--- config.mk ---
export PLATFORM = asap7
export DESIGN_NAME = tt_um_gate_arbiter
export DESIGN_NICKNAME = d
export VERILOG_FILES = /design/src/rtl/tt_um_gate_arbiter.sv
export SDC_FILE = /design/constraint.sdc
export NUM_CORES = 1
export LEC_CHECK = 0
export BUFFER_PORTS_ARGS = -buffer_cell BUFx2_ASAP7_75t_R
export CAP_MARGIN = 5
export CORE_ASPECT_RATIO = 1.4
export CORE_MARGIN = 1.2
export CORE_UTILIZATION = 25
export CORNER = BC
export DETAILED_ROUTE_END_ITERATION = 10
export GPL_TIMING_DRIVEN = 1
export PLACE_DENSITY = 0.53
export SYNTH_ARGS = -nofsm -noshare
export SYNTH_HDL_FRONTEND = slang
export SYNTH_SLANG_ARGS = --single-unit
--- constraint.sdc ---
# times in ps, capacitances in fF
create_clock -name clk -period 440 [get_ports clk]
set_clock_uncertainty 10 [all_clocks]
set_input_delay 88 -clock clk [delete_from_list [all_inputs] [get_ports clk]]
set_output_delay 88 -clock clk [all_outputs]
set_load 0.5 [all_outputs]
--- src/rtl/tt_um_gate_arbiter.sv ---
// Four-requester round-robin arbiter sharing one 2-input gate unit (IDLE -> EXEC -> RESP).
// Define GATE_ARB_OPSEL_EN to latch a per-grant op select (AND/OR/XOR/NAND); otherwise the gate is AND.
module tt_um_gate_arbiter #(
    parameter int unsigned TIMEOUT = 15
) (
    input  logic [7:0] ui_in,
    output logic [7:0] uo_out,
    input  logic [7:0] uio_in,
    output logic [7:0] uio_out,
    output logic [7:0] uio_oe,
    input  logic       ena,
    input  logic       clk,
    input  logic       rst_n
);

    typedef enum logic [1:0] {
        IDLE = 2'd0,
        EXEC = 2'd1,
        RESP = 2'd2
    } state_t;

    localparam logic [3:0] TIMEOUT_C = TIMEOUT[3:0];

    state_t     state_q, state_d;
    logic [3:0] grant_q, grant_d;
    logic [1:0] gidx_q, gidx_d;
    logic [1:0] ptr_q, ptr_d;
    logic       a_q, a_d;
    logic       b_q, b_d;
    logic [1:0] op_q, op_d;
    logic       result_q, result_d;
    logic       valid_q, valid_d;
    logic       busy_q, busy_d;
    logic       timeout_q, timeout_d;
    logic [3:0] cnt_q, cnt_d;

    logic [1:0] cand_s;
    logic [1:0] pick_idx_s;
    logic       pick_found_s;
    logic       req_held_s;
    logic [3:0] cnt_inc_s;
    logic [1:0] op_sel_s;
    logic       unused_s;

    function automatic logic gate_eval(input logic [1:0] op, input logic a, input logic b);
        logic r;
        case (op)
            2'b00:   r = a & b;
            2'b01:   r = a | b;
            2'b10:   r = a ^ b;
            2'b11:   r = ~(a & b);
            default: r = 1'b0;
        endcase
        return r;
    endfunction

`ifdef GATE_ARB_OPSEL_EN
    assign op_sel_s = ui_in[5:4];
`else
    assign op_sel_s = 2'b00;
`endif

    assign req_held_s = |(ui_in[3:0] & grant_q);
    assign cnt_inc_s  = cnt_q + 4'd1;
    assign unused_s   = ^{ena, ui_in[7:4]};

    // Round-robin search starting one past the last granted requester.
    always_comb begin
        pick_found_s = 1'b0;
        pick_idx_s   = ptr_q;
        cand_s       = ptr_q;
        for (int k = 1; k <= 4; k++) begin
            cand_s = ptr_q + 2'(k);
            if (!pick_found_s && ui_in[cand_s]) begin
                pick_found_s = 1'b1;
                pick_idx_s   = cand_s;
            end else begin
                pick_found_s = pick_found_s;
            end
        end
    end

    // Next-state and next-output computation for the arbitration FSM.
    always_comb begin
        state_d   = state_q;
        grant_d   = grant_q;
        gidx_d    = gidx_q;
        ptr_d     = ptr_q;
        a_d       = a_q;
        b_d       = b_q;
        op_d      = op_q;
        result_d  = result_q;
        valid_d   = valid_q;
        busy_d    = busy_q;
        timeout_d = timeout_q;
        cnt_d     = cnt_q;
        case (state_q)
            IDLE: begin
                if (pick_found_s) begin
                    state_d = EXEC;
                    grant_d = 4'b0001 << pick_idx_s;
                    gidx_d  = pick_idx_s;
                    a_d     = uio_in[{pick_idx_s, 1'b0}];
                    b_d     = uio_in[{pick_idx_s, 1'b1}];
                    op_d    = op_sel_s;
                    busy_d  = 1'b1;
                    cnt_d   = 4'd0;
                end else begin
                    busy_d  = 1'b0;
                end
            end
            EXEC: begin
                if (!req_held_s) begin
                    // Requester withdrew before its result was produced: abort silently.
                    state_d = IDLE;
                    grant_d = 4'b0000;
                    busy_d  = 1'b0;
                    ptr_d   = gidx_q;
                end else begin
                    state_d  = RESP;
                    result_d = gate_eval(op_q, a_q, b_q);
                    valid_d  = 1'b1;
                    cnt_d    = 4'd0;
                end
            end
            RESP: begin
                if (!req_held_s || (cnt_inc_s == TIMEOUT_C)) begin
                    state_d  = IDLE;
                    grant_d  = 4'b0000;
                    result_d = 1'b0;
                    valid_d  = 1'b0;
                    busy_d   = 1'b0;
                    cnt_d    = 4'd0;
                    ptr_d    = gidx_q;
                    if (req_held_s) begin
                        timeout_d = 1'b1;
                    end else begin
                        timeout_d = timeout_q;
                    end
                end else begin
                    cnt_d = cnt_inc_s;
                end
            end
            default: begin
                state_d  = IDLE;
                grant_d  = 4'b0000;
                result_d = 1'b0;
                valid_d  = 1'b0;
                busy_d   = 1'b0;
                cnt_d    = 4'd0;
            end
        endcase
    end

    // State and output registers; reset lets requester 0 win first.
    always_ff @(posedge clk or negedge rst_n) begin
        if (!rst_n) begin
            state_q   <= IDLE;
            grant_q   <= 4'b0000;
            gidx_q    <= 2'd0;
            ptr_q     <= 2'd3;
            a_q       <= 1'b0;
            b_q       <= 1'b0;
            op_q      <= 2'b00;
            result_q  <= 1'b0;
            valid_q   <= 1'b0;
            busy_q    <= 1'b0;
            timeout_q <= 1'b0;
            cnt_q     <= 4'd0;
        end else begin
            state_q   <= state_d;
            grant_q   <= grant_d;
            gidx_q    <= gidx_d;
            ptr_q     <= ptr_d;
            a_q       <= a_d;
            b_q       <= b_d;
            op_q      <= op_d;
            result_q  <= result_d;
            valid_q   <= valid_d;
            busy_q    <= busy_d;
            timeout_q <= timeout_d;
            cnt_q     <= cnt_d;
        end
    end

    assign uo_out  = {timeout_q, busy_q, valid_q, result_q, grant_q};
    assign uio_out = 8'h00;
    assign uio_oe  = 8'h00;

endmodule

==> flow_summary.html, run 1 <==
<table>
<tr><th>Metric</th><th>Value</th></tr>
<tr><th colspan="2">Drt</th></tr>
<tr><td>Routed Wire Length</td><td>434 microns</td></tr>
<tr><td>Remaining routing DRC violations</td><td>0</td></tr>
<tr><td>Routed length per instance</td><td>1.567 microns</td></tr>
<tr><td>Amount of wire on M4 after detailed routing</td><td>roughly 42 microns</td></tr>
<tr><td>Wire length on M2</td><td>about 160 microns</td></tr>
<tr><td>Drt pass-1 iters</td><td>3</td></tr>
<tr><td>Remaining antenna violation count after routing</td><td>0</td></tr>
<tr><td>Per-cell via count in the routed design</td><td>5.527</td></tr>
<tr><td>Total M3 wirelength after detailed routing</td><td>220 microns</td></tr>
<tr><td>Initial DRC Count</td><td>55</td></tr>
<tr><td>Vias after detailed routing</td><td>between 1500 and 2000</td></tr>
<tr><th colspan="2">Synth</th></tr>
<tr><td>Unique masters post-synth</td><td>35</td></tr>
<tr><td>Sequential fraction of the synthesis area</td><td>between 30% and 40%</td></tr>
<tr><td>Number of register bits inferred by synthesis</td><td>20</td></tr>
<tr><td>Warning count from the yosys run</td><td>1</td></tr>
<tr><td>Cell type with the largest total area after synthesis</td><td>DFFASRHQNx1</td></tr>
<tr><td>Yosys top cell area share</td><td>a little over a third</td></tr>
<tr><td>Post-Syn Area per Cell</td><td>0.1297 sq um</td></tr>
<tr><td>Largest cells by area after synthesis</td><td>DFFASRHQNx1 (36%), BUFx2 (7.5%), AND2x2 (4.5%)</td></tr>
<tr><td>Netlist area before placement</td><td>around 21 sq um</td></tr>
<tr><td>Synthesized instance count</td><td>approximately 160</td></tr>
<tr><th colspan="2">Floorplanning</th></tr>
<tr><td>Initial Util</td><td>26.16%</td></tr>
<tr><td>Die width</td><td>roughly 10 microns</td></tr>
<tr><td>Die H</td><td>13.31 microns</td></tr>
<tr><td># IOs</td><td>43</td></tr>
<tr><td>Row count</td><td>39</td></tr>
<tr><td>Std-Cell Core Area</td><td>between 80 and 90 sq um</td></tr>
<tr><td>Area of the die</td><td>135.8 sq um</td></tr>
<tr><th colspan="2">Place</th></tr>
<tr><td>Placed Instance Area</td><td>24.73 sq um</td></tr>
<tr><td>Post-Place Setup Slack</td><td>between 150 and 200 ps</td></tr>
<tr><td>HPWL after DPL</td><td>about 350 microns</td></tr>
<tr><td>Final RePlAce weighted congestion</td><td>between 0.5 and 0.6</td></tr>
<tr><td>Number of placed cells counting well taps</td><td>~270</td></tr>
<tr><td>Port Buf Inserts</td><td>21</td></tr>
<tr><th colspan="2">Setup path</th></tr>
<tr><td>Worst endpoint data arrival time</td><td>243 ps</td></tr>
<tr><td>Worst Path Class, Setup</td><td>reg -&gt; reg</td></tr>
<tr><td>Chain of cells forming the critical path</td><td>INVx1, AO22x1, AO221x1, AND4x1, OR4x1</td></tr>
<tr><td>Data required time of the worst path</td><td>454 ps</td></tr>
<tr><td>Number of buffer and inverter instances along the worst setup path</td><td>1</td></tr>
<tr><td>Max incr delay on CP</td><td>76 ps</td></tr>
<tr><td>Worst reg2reg path startpoint</td><td>ptr_q[1]$_DFFE_PN1P_</td></tr>
<tr><td>Top Family by Delay on Critical Path</td><td>flip-flops</td></tr>
<tr><td>Start point of the critical path</td><td>ptr_q[1]$_DFFE_PN1P_</td></tr>
<tr><td>CP max stage cell</td><td>DFFASRHQNx1</td></tr>
<tr><td>Element type at the critical path end</td><td>flip-flop</td></tr>
<tr><td>Max FO, Critical Path</td><td>12</td></tr>
<tr><td>Startpoint types</td><td>flip-flop</td></tr>
<tr><th colspan="2">Global route</th></tr>
<tr><td>Global-route total usage across every layer</td><td>between 3 and 4%</td></tr>
<tr><td>Wire length of the first global-routing pass</td><td>around 700 microns</td></tr>
<tr><td>M3 Use GR</td><td>approximately 8.3%</td></tr>
<tr><td>Vias in the first global route</td><td>1496</td></tr>
<tr><td>M4 track demand over resource</td><td>1.684%</td></tr>
<tr><td>Global-route M2 utilization</td><td>~8%</td></tr>
<tr><td>Pin count of the biggest net entering global routing</td><td>21</td></tr>
<tr><td>Busiest layer in global routing</td><td>M3</td></tr>
<tr><td>GRT Residual Overflow</td><td>0</td></tr>
<tr><th colspan="2">Worst hold path</th></tr>
<tr><td>Class of the most critical hold timing path</td><td>reg -&gt; reg</td></tr>
<tr><td>Hold_sp</td><td>timeout_q$_DFFE_PN0P_</td></tr>
<tr><th colspan="2">STA</th></tr>
<tr><td>Setup slack of the critical path after layout</td><td>approximately 210 ps</td></tr>
<tr><td>Normalized max-slew margin</td><td>74.79%</td></tr>
<tr><td>Highest achievable clock rate</td><td>4376 MHz</td></tr>
<tr><td>Worst hold slack after final layout</td><td>27.85 ps</td></tr>
<tr><td>Ratio of final minimum period to clock period</td><td>between 50 and 60%</td></tr>
<tr><td>Final critical delay including setup and external delays</td><td>228.5 ps</td></tr>
<tr><td>Transition time at the pin with the least slew margin</td><td>between 80 and 90 ps</td></tr>
<tr><td>Setup repair after global routing missed its margin</td><td>no</td></tr>
<tr><td>Hold violation total from the final report</td><td>0</td></tr>
<tr><td>Slew Viols, Final</td><td>0</td></tr>
<tr><td>Final number of setup-violating endpoints</td><td>0</td></tr>
<tr><td>Setup total negative slack</td><td>0 ps</td></tr>
<tr><th colspan="2">Clock tree</th></tr>
<tr><td>Max clock buf depth</td><td>2</td></tr>
<tr><td>TritonCTS clock tree</td><td>done</td></tr>
<tr><td>Clock transition at the registers of the reported paths</td><td>roughly 27 ps</td></tr>
<tr><td>Worst-Skew Late Latency</td><td>approximately 36 ps</td></tr>
<tr><td>Number of clock sinks seen by CTS</td><td>20</td></tr>
<tr><td>Inserted Clock Buffers</td><td>3</td></tr>
<tr><td>Number of post-CTS setup repair buffers</td><td>0</td></tr>
<tr><td>Clk Tree Root Cell</td><td>BUFx2</td></tr>
<tr><td>Number of levels the H-tree was split into</td><td>1</td></tr>
<tr><td>Cts hold-fix bufs</td><td>0</td></tr>
<tr><td>Total of cells resized after clock tree synthesis</td><td>0</td></tr>
<tr><th colspan="2">Final layout</th></tr>
<tr><td>Commonest non-fill, non-tap cell in the layout</td><td>BUFx2</td></tr>
<tr><td>Number of fillers in the final layout</td><td>roughly 430</td></tr>
<tr><td>Share of layout cells above drive strength 1</td><td>approximately a third</td></tr>
<tr><td>Post-route design area</td><td>around 25 sq um</td></tr>
<tr><td>Layout Cells excl Fill</td><td>~280</td></tr>
<tr><td>Highest-count cells in the layout ignoring fill and taps</td><td>BUFx2 (24), INVx1 (22), DFFASRHQNx1 (20), TIEHIx1 (20), TIELOx1 (16)</td></tr>
<tr><td>Antenna diode count</td><td>0</td></tr>
<tr><td>Area Overhead vs Synth</td><td>17.62%</td></tr>
<tr><td>Final #Nets</td><td>219</td></tr>
<tr><th colspan="2">Power and ir drop</th></tr>
<tr><td>Internal Dissipation</td><td>between 200 and 250 uW</td></tr>
<tr><td>Total leakage power</td><td>10.99 nW</td></tr>
<tr><td>Sw Ratio</td><td>45.77%</td></tr>
<tr><td>Power per unit of standard cell area</td><td>roughly 17000 nW/um^2</td></tr>
<tr><td>Total net switching power</td><td>~190 uW</td></tr>
<tr><td>Combinational share of power</td><td>59.6%</td></tr>
<tr><td>Relative contribution of the clock network to total power</td><td>between 8 and 9%</td></tr>
<tr><td>Sequential Power Share</td><td>between 30% and 40%</td></tr>
<tr><td>Worst VDD drop</td><td>around 2.5 mV</td></tr>
<tr><th colspan="2">Run status</th></tr>
<tr><td>Run status</td><td>finished, final reports clean</td></tr>
<tr><th colspan="2">Run</th></tr>
<tr><td>Number of maximum-capacitance constraint violations</td><td>0</td></tr>
</table>
==> state kept, by name (all words and copies together), names as in the netlist, 2 cells and up <==
register and cells:
gidx_q 2, state_q 2, ptr_q 2, cnt_q 4
grant_q 4
==> per-layer routing <==
| metal | up-vias | share of wire (%) |
|---|---|---|
| M5 | 0 | 3.9 |
| M2 | 852 | 36 |
| M7 | - | 0 |
| M3 | 69 | 51 |
| M4 | 14 | 9.7 |
| M1 | 596 | - |
| M6 | 0 | 0 |
==> through the flow <==
stage / power, mW / utilization, %
after floorplan: 0.3609 / -
after global placement: 0.3912 / 30.41
after detailed placement: 0.3917 / 30.41
after CTS: 0.4259 / 30.77
after global routing: 0.4429 / 30.77
final: 0.4217 / 30.77
==> worst register-to-register path, stage by stage (launching register included) <==
cell and delay, ps:
DFFASRHQNx1 76, INVx1 21, AO22x1 32, AO221x1 38, AND4x1 27, OR4x1 13
==> power groups by stage <==
| stage | sequential (mW) | clock (mW) | combinational (mW) |
|---|---|---|---|
| final | 0.136 | 0.0341 | 0.251 |
| after global placement | 0.138 | 0 | 0.253 |
| after CTS | 0.137 | 0.0349 | 0.254 |
| after floorplan | 0.118 | 0 | 0.243 |
| after global routing | 0.140 | 0.0368 | 0.266 |
| after detailed placement | 0.139 | 0 | 0.253 |
==> kinds of logic (layout without fill, tap and decap cells) <==
logic type	count (synthesis)	count (layout)	share of synthesized area (%)
AO/OA/AOI/OAI	50	50	30.84
buffers and inverters	48	49	13.91
flip-flops	20	20	35.64
other	2	36	0.4112
AND/OR/NAND/NOR	44	44	19.19
==> final timing paths <==
path	to	slack [ps]	cells past startpoint
max	a_q$_DFFE_PN0P_	211	5
min	timeout_q$_DFFE_PN0P_	28	1
max reg2reg	a_q$_DFFE_PN0P_	211	5
min reg2reg	timeout_q$_DFFE_PN0P_	28	1
max in group asynchronous	ptr_q[0]$_DFFE_PN1P_	338	1
min in group asynchronous	cnt_q[2]$_DFFE_PN0P_	47	1
==> cell type report <==
type,instances,area [sq um],share of cell area [%]
multi-input cells,94,10.64,42.54
clock inverters,1,0.07290,0.2914
clock buffers,3,0.2187,0.8741
inverters,24,1.123,4.487
flip-flops and latches,20,7.582,30.30
tie cells,36,1.575,6.294
repair buffers,21,1.531,6.119
well taps,78,2.274,9.091
==> Yosys cell counts (all sizes together) <==
cell       number
AND2           11
AND4            4
DFFASRHQN      20
OA31            1
AOI21           1
AO31            2
BUF            24
AO21            9
OA21            6
AO22            3
OAI21           3
NAND2           6
TIELO           1
OR4             7
OA211           5
TIEHI           1
NOR2            6
AO221           1
AOI22           3
AO32            5
OR2             5
AND3            3
OAI22           6
AO222           2
OR3             2
AOI221          3
INV            24
(Power assumes the default switching activity.)
==> inputs of run 2 (changes only) <==
Settings changed: ABC_AREA set to 1, PLACE_DENSITY 0.53 to 0.55.
Clock period 440 ps to 190 ps, I/O delays scaled along.
==> run 2 against run 1 <==
Net effect:
- the flow now finishes with violations (negative setup slack)
- final cell count grew 21%
- utilization is 5.6 points higher
- cell area increased by 22%
- maximum frequency is 0.51% lower
- clock-buffer cell count rose by 1
- sequential share of layout area decreased by 5.5 points
- die area is 1.1% higher
- synthesized cell count increased by 4.3%
- total power grew to 3.8 times the previous value
- largest power group unchanged
- highest routed layer unchanged
==> flow_summary.html, run 2 <==
<table>
<tr><th>Metric</th><th>Value</th></tr>
<tr><th colspan="2">STA</th></tr>
<tr><td>Final number of setup-violating endpoints</td><td>14 (+14)</td></tr>
<tr><td>Ratio of final minimum period to clock period</td><td>120.9% (+69 points)</td></tr>
<tr><td>Setup total negative slack</td><td>-396.8 ps (-396.8 ps)</td></tr>
<tr><td>Setup repair after global routing missed its margin</td><td>yes</td></tr>
<tr><td>Final critical delay including setup and external delays</td><td>229.7 ps (+1.178 ps)</td></tr>
<tr><td>Normalized max-slew margin</td><td>78.62% (+3.8 points)</td></tr>
<tr><td>Setup slack of the critical path after layout</td><td>-39.68 ps (-251.2 ps)</td></tr>
<tr><td>Slew Viols, Final</td><td>0 (unchanged)</td></tr>
<tr><td>Highest achievable clock rate</td><td>4354 MHz (-0.51%)</td></tr>
<tr><td>Transition time at the pin with the least slew margin</td><td>68.43 ps (-12.24 ps)</td></tr>
<tr><td>Hold violation total from the final report</td><td>0 (unchanged)</td></tr>
<tr><th colspan="2">Synth</th></tr>
<tr><td>Netlist area before placement</td><td>21.56 sq um (+1.4%)</td></tr>
<tr><td>Synth async-reset ratio</td><td>100.0% (unchanged)</td></tr>
<tr><td>Compound-cell area share of the yosys netlist</td><td>26.17% (-4.7 points)</td></tr>
<tr><td>Warning count from the yosys run</td><td>1 (unchanged)</td></tr>
<tr><td>Simple-gate share of the synthesized area</td><td>21.30% (+2.1 points)</td></tr>
<tr><td>Post-synth top flop</td><td>DFFASRHQNx1</td></tr>
<tr><td>Sequential fraction of the synthesis area</td><td>35.16% (-0.48 points)</td></tr>
<tr><td>Synthesized instance count</td><td>171 (+4.3%)</td></tr>
<tr><td>Leading post-synthesis cells by instance count</td><td>INVx1 (23), BUFx2 (20), DFFASRHQNx1 (20)</td></tr>
<tr><td>Unique masters post-synth</td><td>27 (-23%)</td></tr>
<tr><td>Post-Syn Area per Cell</td><td>0.1261 sq um (-2.8%)</td></tr>
<tr><td>Most frequently used cell type in the post-synthesis netlist</td><td>INVx1</td></tr>
<tr><td>Largest cells by area after synthesis</td><td>DFFASRHQNx1 (35%), BUFx2 (6.8%), NOR2x1 (6.1%)</td></tr>
<tr><td>Number of register bits inferred by synthesis</td><td>20 (unchanged)</td></tr>
<tr><td>Cell type with the largest total area after synthesis</td><td>DFFASRHQNx1</td></tr>
<tr><td>Yosys top cell area share</td><td>35.16% (-0.48 points)</td></tr>
<tr><td>Parity-gate share of the synthesized area counting xor and xnor cells</td><td>3.786% (+3.8 points)</td></tr>
<tr><td>Adder-Cell Fraction of Synth Area</td><td>0% (unchanged)</td></tr>
<tr><td>Dominant combinational cell family by area after synthesis</td><td>compound AO/OA/AOI/OAI gates</td></tr>
<tr><th colspan="2">Clock tree</th></tr>
<tr><td>Clock transition at the registers of the reported paths</td><td>17 ps (-10 ps)</td></tr>
<tr><td>Worst-Skew Late Latency</td><td>39 ps (+3 ps)</td></tr>
<tr><td>Number of clock sinks seen by CTS</td><td>20 (unchanged)</td></tr>
<tr><td>Inserted Clock Buffers</td><td>3 (unchanged)</td></tr>
<tr><td>Number of levels the H-tree was split into</td><td>1 (unchanged)</td></tr>
<tr><td>Clk Tree Root Cell</td><td>BUFx4</td></tr>
<tr><td>TritonCTS clock tree</td><td>done</td></tr>
<tr><td>Max clock buf depth</td><td>2 (unchanged)</td></tr>
<tr><th colspan="2">Setup path</th></tr>
<tr><td>Top Family by Delay on Critical Path</td><td>buffers and inverters</td></tr>
<tr><td>Data required time of the worst path</td><td>206 ps (-248 ps)</td></tr>
<tr><td>Startpoint types</td><td>flip-flop</td></tr>
<tr><td>CP max stage cell</td><td>DFFASRHQNx1</td></tr>
<tr><td>Chain of cells forming the critical path</td><td>BUFx6f, BUFx3, NAND2x2, AOI21x1, NOR2x2, AOI211x1, BUFx3, NOR2x2, AND2x2, OAI21x1, AOI21x1</td></tr>
<tr><td>Number of buffer and inverter instances along the worst setup path</td><td>3 (+2)</td></tr>
<tr><td>Worst Path Class, Setup</td><td>reg -&gt; reg</td></tr>
<tr><td>Max incr delay on CP</td><td>44 ps (-32 ps)</td></tr>
<tr><td>Max FO, Critical Path</td><td>10 (-2)</td></tr>
<tr><td>Worst endpoint data arrival time</td><td>245 ps (+3 ps)</td></tr>
<tr><td>Element type at the critical path end</td><td>flip-flop</td></tr>
<tr><th colspan="2">Final layout</th></tr>
<tr><td>Final #Nets</td><td>276 (+26%)</td></tr>
<tr><td>Top flop regs</td><td>cnt_q: 4 flops, grant_q: 4 flops</td></tr>
<tr><td>Commonest non-fill, non-tap cell in the layout</td><td>BUFx3</td></tr>
<tr><td>Share of layout cells above drive strength 1</td><td>42.97% (+11 points)</td></tr>
<tr><td>Antenna diode count</td><td>0 (unchanged)</td></tr>
<tr><td>Share of the core filled with cells</td><td>36.41% (+5.6 points)</td></tr>
<tr><td>Area Overhead vs Synth</td><td>41.78%</td></tr>
<tr><td>Highest-count cells in the layout ignoring fill and taps</td><td>BUFx3 (43), BUFx2 (22), INVx1 (21)</td></tr>
<tr><th colspan="2">Power and ir drop</th></tr>
<tr><td>Overall power consumption</td><td>1.584 mW (+280%)</td></tr>
<tr><td>Combinational share of power</td><td>76.9% (+17 points)</td></tr>
<tr><td>Power per unit of standard cell area</td><td>51810 nW/um^2 (+210%)</td></tr>
<tr><td>Relative contribution of the clock network to total power</td><td>7.0% (-1.1 points)</td></tr>
<tr><td>Total net switching power</td><td>695.0 uW (+260%)</td></tr>
<tr><td>Worst VDD drop</td><td>11.02 mV (+350%)</td></tr>
<tr><td>Sw Ratio</td><td>43.88% (-1.9 points)</td></tr>
<tr><td>Total leakage power</td><td>17.00 nW (+55%)</td></tr>
<tr><td>Sequential Power Share</td><td>16.1% (-16 points)</td></tr>
<tr><td>Internal Dissipation</td><td>889.0 uW (+290%)</td></tr>
<tr><th colspan="2">Worst hold path</th></tr>
<tr><td>Class of the most critical hold timing path</td><td>in -&gt; async</td></tr>
<tr><th colspan="2">Global route</th></tr>
<tr><td>Vias in the first global route</td><td>1578 (+5.5%)</td></tr>
<tr><td>Pin count of the biggest net entering global routing</td><td>21 (unchanged)</td></tr>
<tr><td>Wire length of the first global-routing pass</td><td>690 microns (-2.1%)</td></tr>
<tr><td>Global-route total usage across every layer</td><td>3.897% (-0.090 points)</td></tr>
<tr><td>GRT Residual Overflow</td><td>0 (unchanged)</td></tr>
<tr><th colspan="2">Run status</th></tr>
<tr><td>Run status</td><td>finished with violations</td></tr>
<tr><td>Violations in the final reports</td><td>negative setup slack</td></tr>
<tr><th colspan="2">Drt</th></tr>
<tr><td>Per-cell via count in the routed design</td><td>4.714 (-15%)</td></tr>
<tr><td>Drt pass-1 iters</td><td>3 (unchanged)</td></tr>
<tr><td>Routed Wire Length</td><td>421 microns (-3.0%)</td></tr>
<tr><td>Remaining routing DRC violations</td><td>0 (unchanged)</td></tr>
<tr><td>Vias after detailed routing</td><td>1584 (+3.5%)</td></tr>
<tr><td>Remaining antenna violation count after routing</td><td>0 (unchanged)</td></tr>
<tr><td>Routed length per instance</td><td>1.253 microns (-20%)</td></tr>
<tr><td>Initial DRC Count</td><td>13 (-76%)</td></tr>
<tr><th colspan="2">Floorplanning</th></tr>
<tr><td># IOs</td><td>43 (unchanged)</td></tr>
<tr><td>Std-Cell Core Area</td><td>83.98 sq um (+3.3%)</td></tr>
<tr><td>Die H</td><td>13.39 microns (+0.56%)</td></tr>
<tr><td>Initial Util</td><td>25.68% (-0.48 points)</td></tr>
<tr><td>Area of the die</td><td>137.2 sq um (+1.1%)</td></tr>
<tr><td>Die width</td><td>10.25 microns (+0.52%)</td></tr>
<tr><td>Row count</td><td>40 (+2.6%)</td></tr>
<tr><th colspan="2">Place</th></tr>
<tr><td>Port Buf Inserts</td><td>21 (unchanged)</td></tr>
<tr><td>Final RePlAce weighted congestion</td><td>0.5179 (+1.1%)</td></tr>
<tr><td>HPWL after DPL</td><td>357.4 microns (+2.0%)</td></tr>
<tr><th colspan="2">Run</th></tr>
<tr><td>Number of maximum-capacitance constraint violations</td><td>0 (unchanged)</td></tr>
</table>
==> run 2: power by group through the flow <==
stage	Sequential [mW]	Combinational (mW)	Clock [mW]
after floorplan	0.259	0.834	0
after global placement	0.259	1.13	0
after detailed placement	0.258	1.14	0
after CTS	0.256	1.19	0.112
after global routing	0.258	1.27	0.115
final	0.255	1.22	0.111
==> run 2: worst paths after layout <==
check / from / endpoint / slack, ps / cells after the start
min in group clk: uio_in[4] / a_q$_DFFE_PN0P_ / 13 / 4
setup reg to reg: ptr_q[0]$_DFFE_PN1P_ / b_q$_DFFE_PN0P_ / -40 / 11
hold reg to reg: timeout_q$_DFFE_PN0P_ / timeout_q$_DFFE_PN0P_ / 27 / 1
max in group asynchronous: rst_n / ptr_q[1]$_DFFE_PN1P_ / 128 / 2
hold / removal: rst_n / cnt_q[2]$_DFFE_PN0P_ / 6 / 2
setup / recovery: ptr_q[0]$_DFFE_PN1P_ / b_q$_DFFE_PN0P_ / -40 / 11
==> run 2: per-layer routing <==
| layer | up-vias | track usage [%] | wire (microns) |
|---|---|---|---|
| M7 | - | 0 | 0 |
| M6 | 0 | 0 | 0 |
| M5 | 0 | 1.526 | 19 |
| M4 | 20 | 1.768 | 39 |
| M3 | 61 | 7.940 | 211 |
| M2 | 840 | 7.783 | 150 |
| M1 | 663 | - | - |
==> run 2: logic make-up (layout without fill, tap and decap cells) <==
| kind of cell | after synthesis | count (layout) |
|---|---|---|
| flops | 20 | 20 |
| simple gates | 50 | 50 |
| buf+inv | 46 | 97 |
| other cells | 2 | 36 |
| compound gates | 48 | 48 |
| xor+xnor | 5 | 5 |
==> run 2: per-stage QoR <==
stage,area [sq um],std cells,setup WS (ps),hold WS [ps]
2_1_floorplan,23.33,205,-37.45,2.208
3_5_place_dp,28.50,317,-40.46,27.16
6_report,30.57,336,-39.68,5.753
3_3_place_gp,28.50,317,-40.17,27.05
4_1_cts,29.73,327,-42.64,7.655
5_1_grt,30.57,336,-49.56,6.585
==> run 2: worst reg2reg max path: stages, from the launching register on <==
cell and delay, ps:
DFFASRHQNx1 44, BUFx6f 19, BUFx3 18, NAND2x2 9, AOI21x1 12, NOR2x2 16
AOI211x1 23, BUFx3 21, NOR2x2 9, AND2x2 17, OAI21x1 8, AOI21x1 9
==> run 2: cell type report <==
class | count | area (sq um)
repair buffers | 69 | 5.949
flip-flops and latches | 20 | 7.582
multi-input cells | 103 | 11.52
clock buffers | 4 | 0.4811
inverters | 24 | 1.137
tie cells | 36 | 1.575
fillers | 451 | 53.41
well taps | 80 | 2.333
==> run 2: repair_timing <==
action | 4_1_cts | 5_1_grt
gates cloned | 0 | 0
setup buffers | 5 | 9
setup endpoints to repair | 17 | 17
pin swaps | 6 | 10
resized for setup | 7 | 2
endpoints found under the hold margin | 18 | 0
hold buffers | 1 | 0
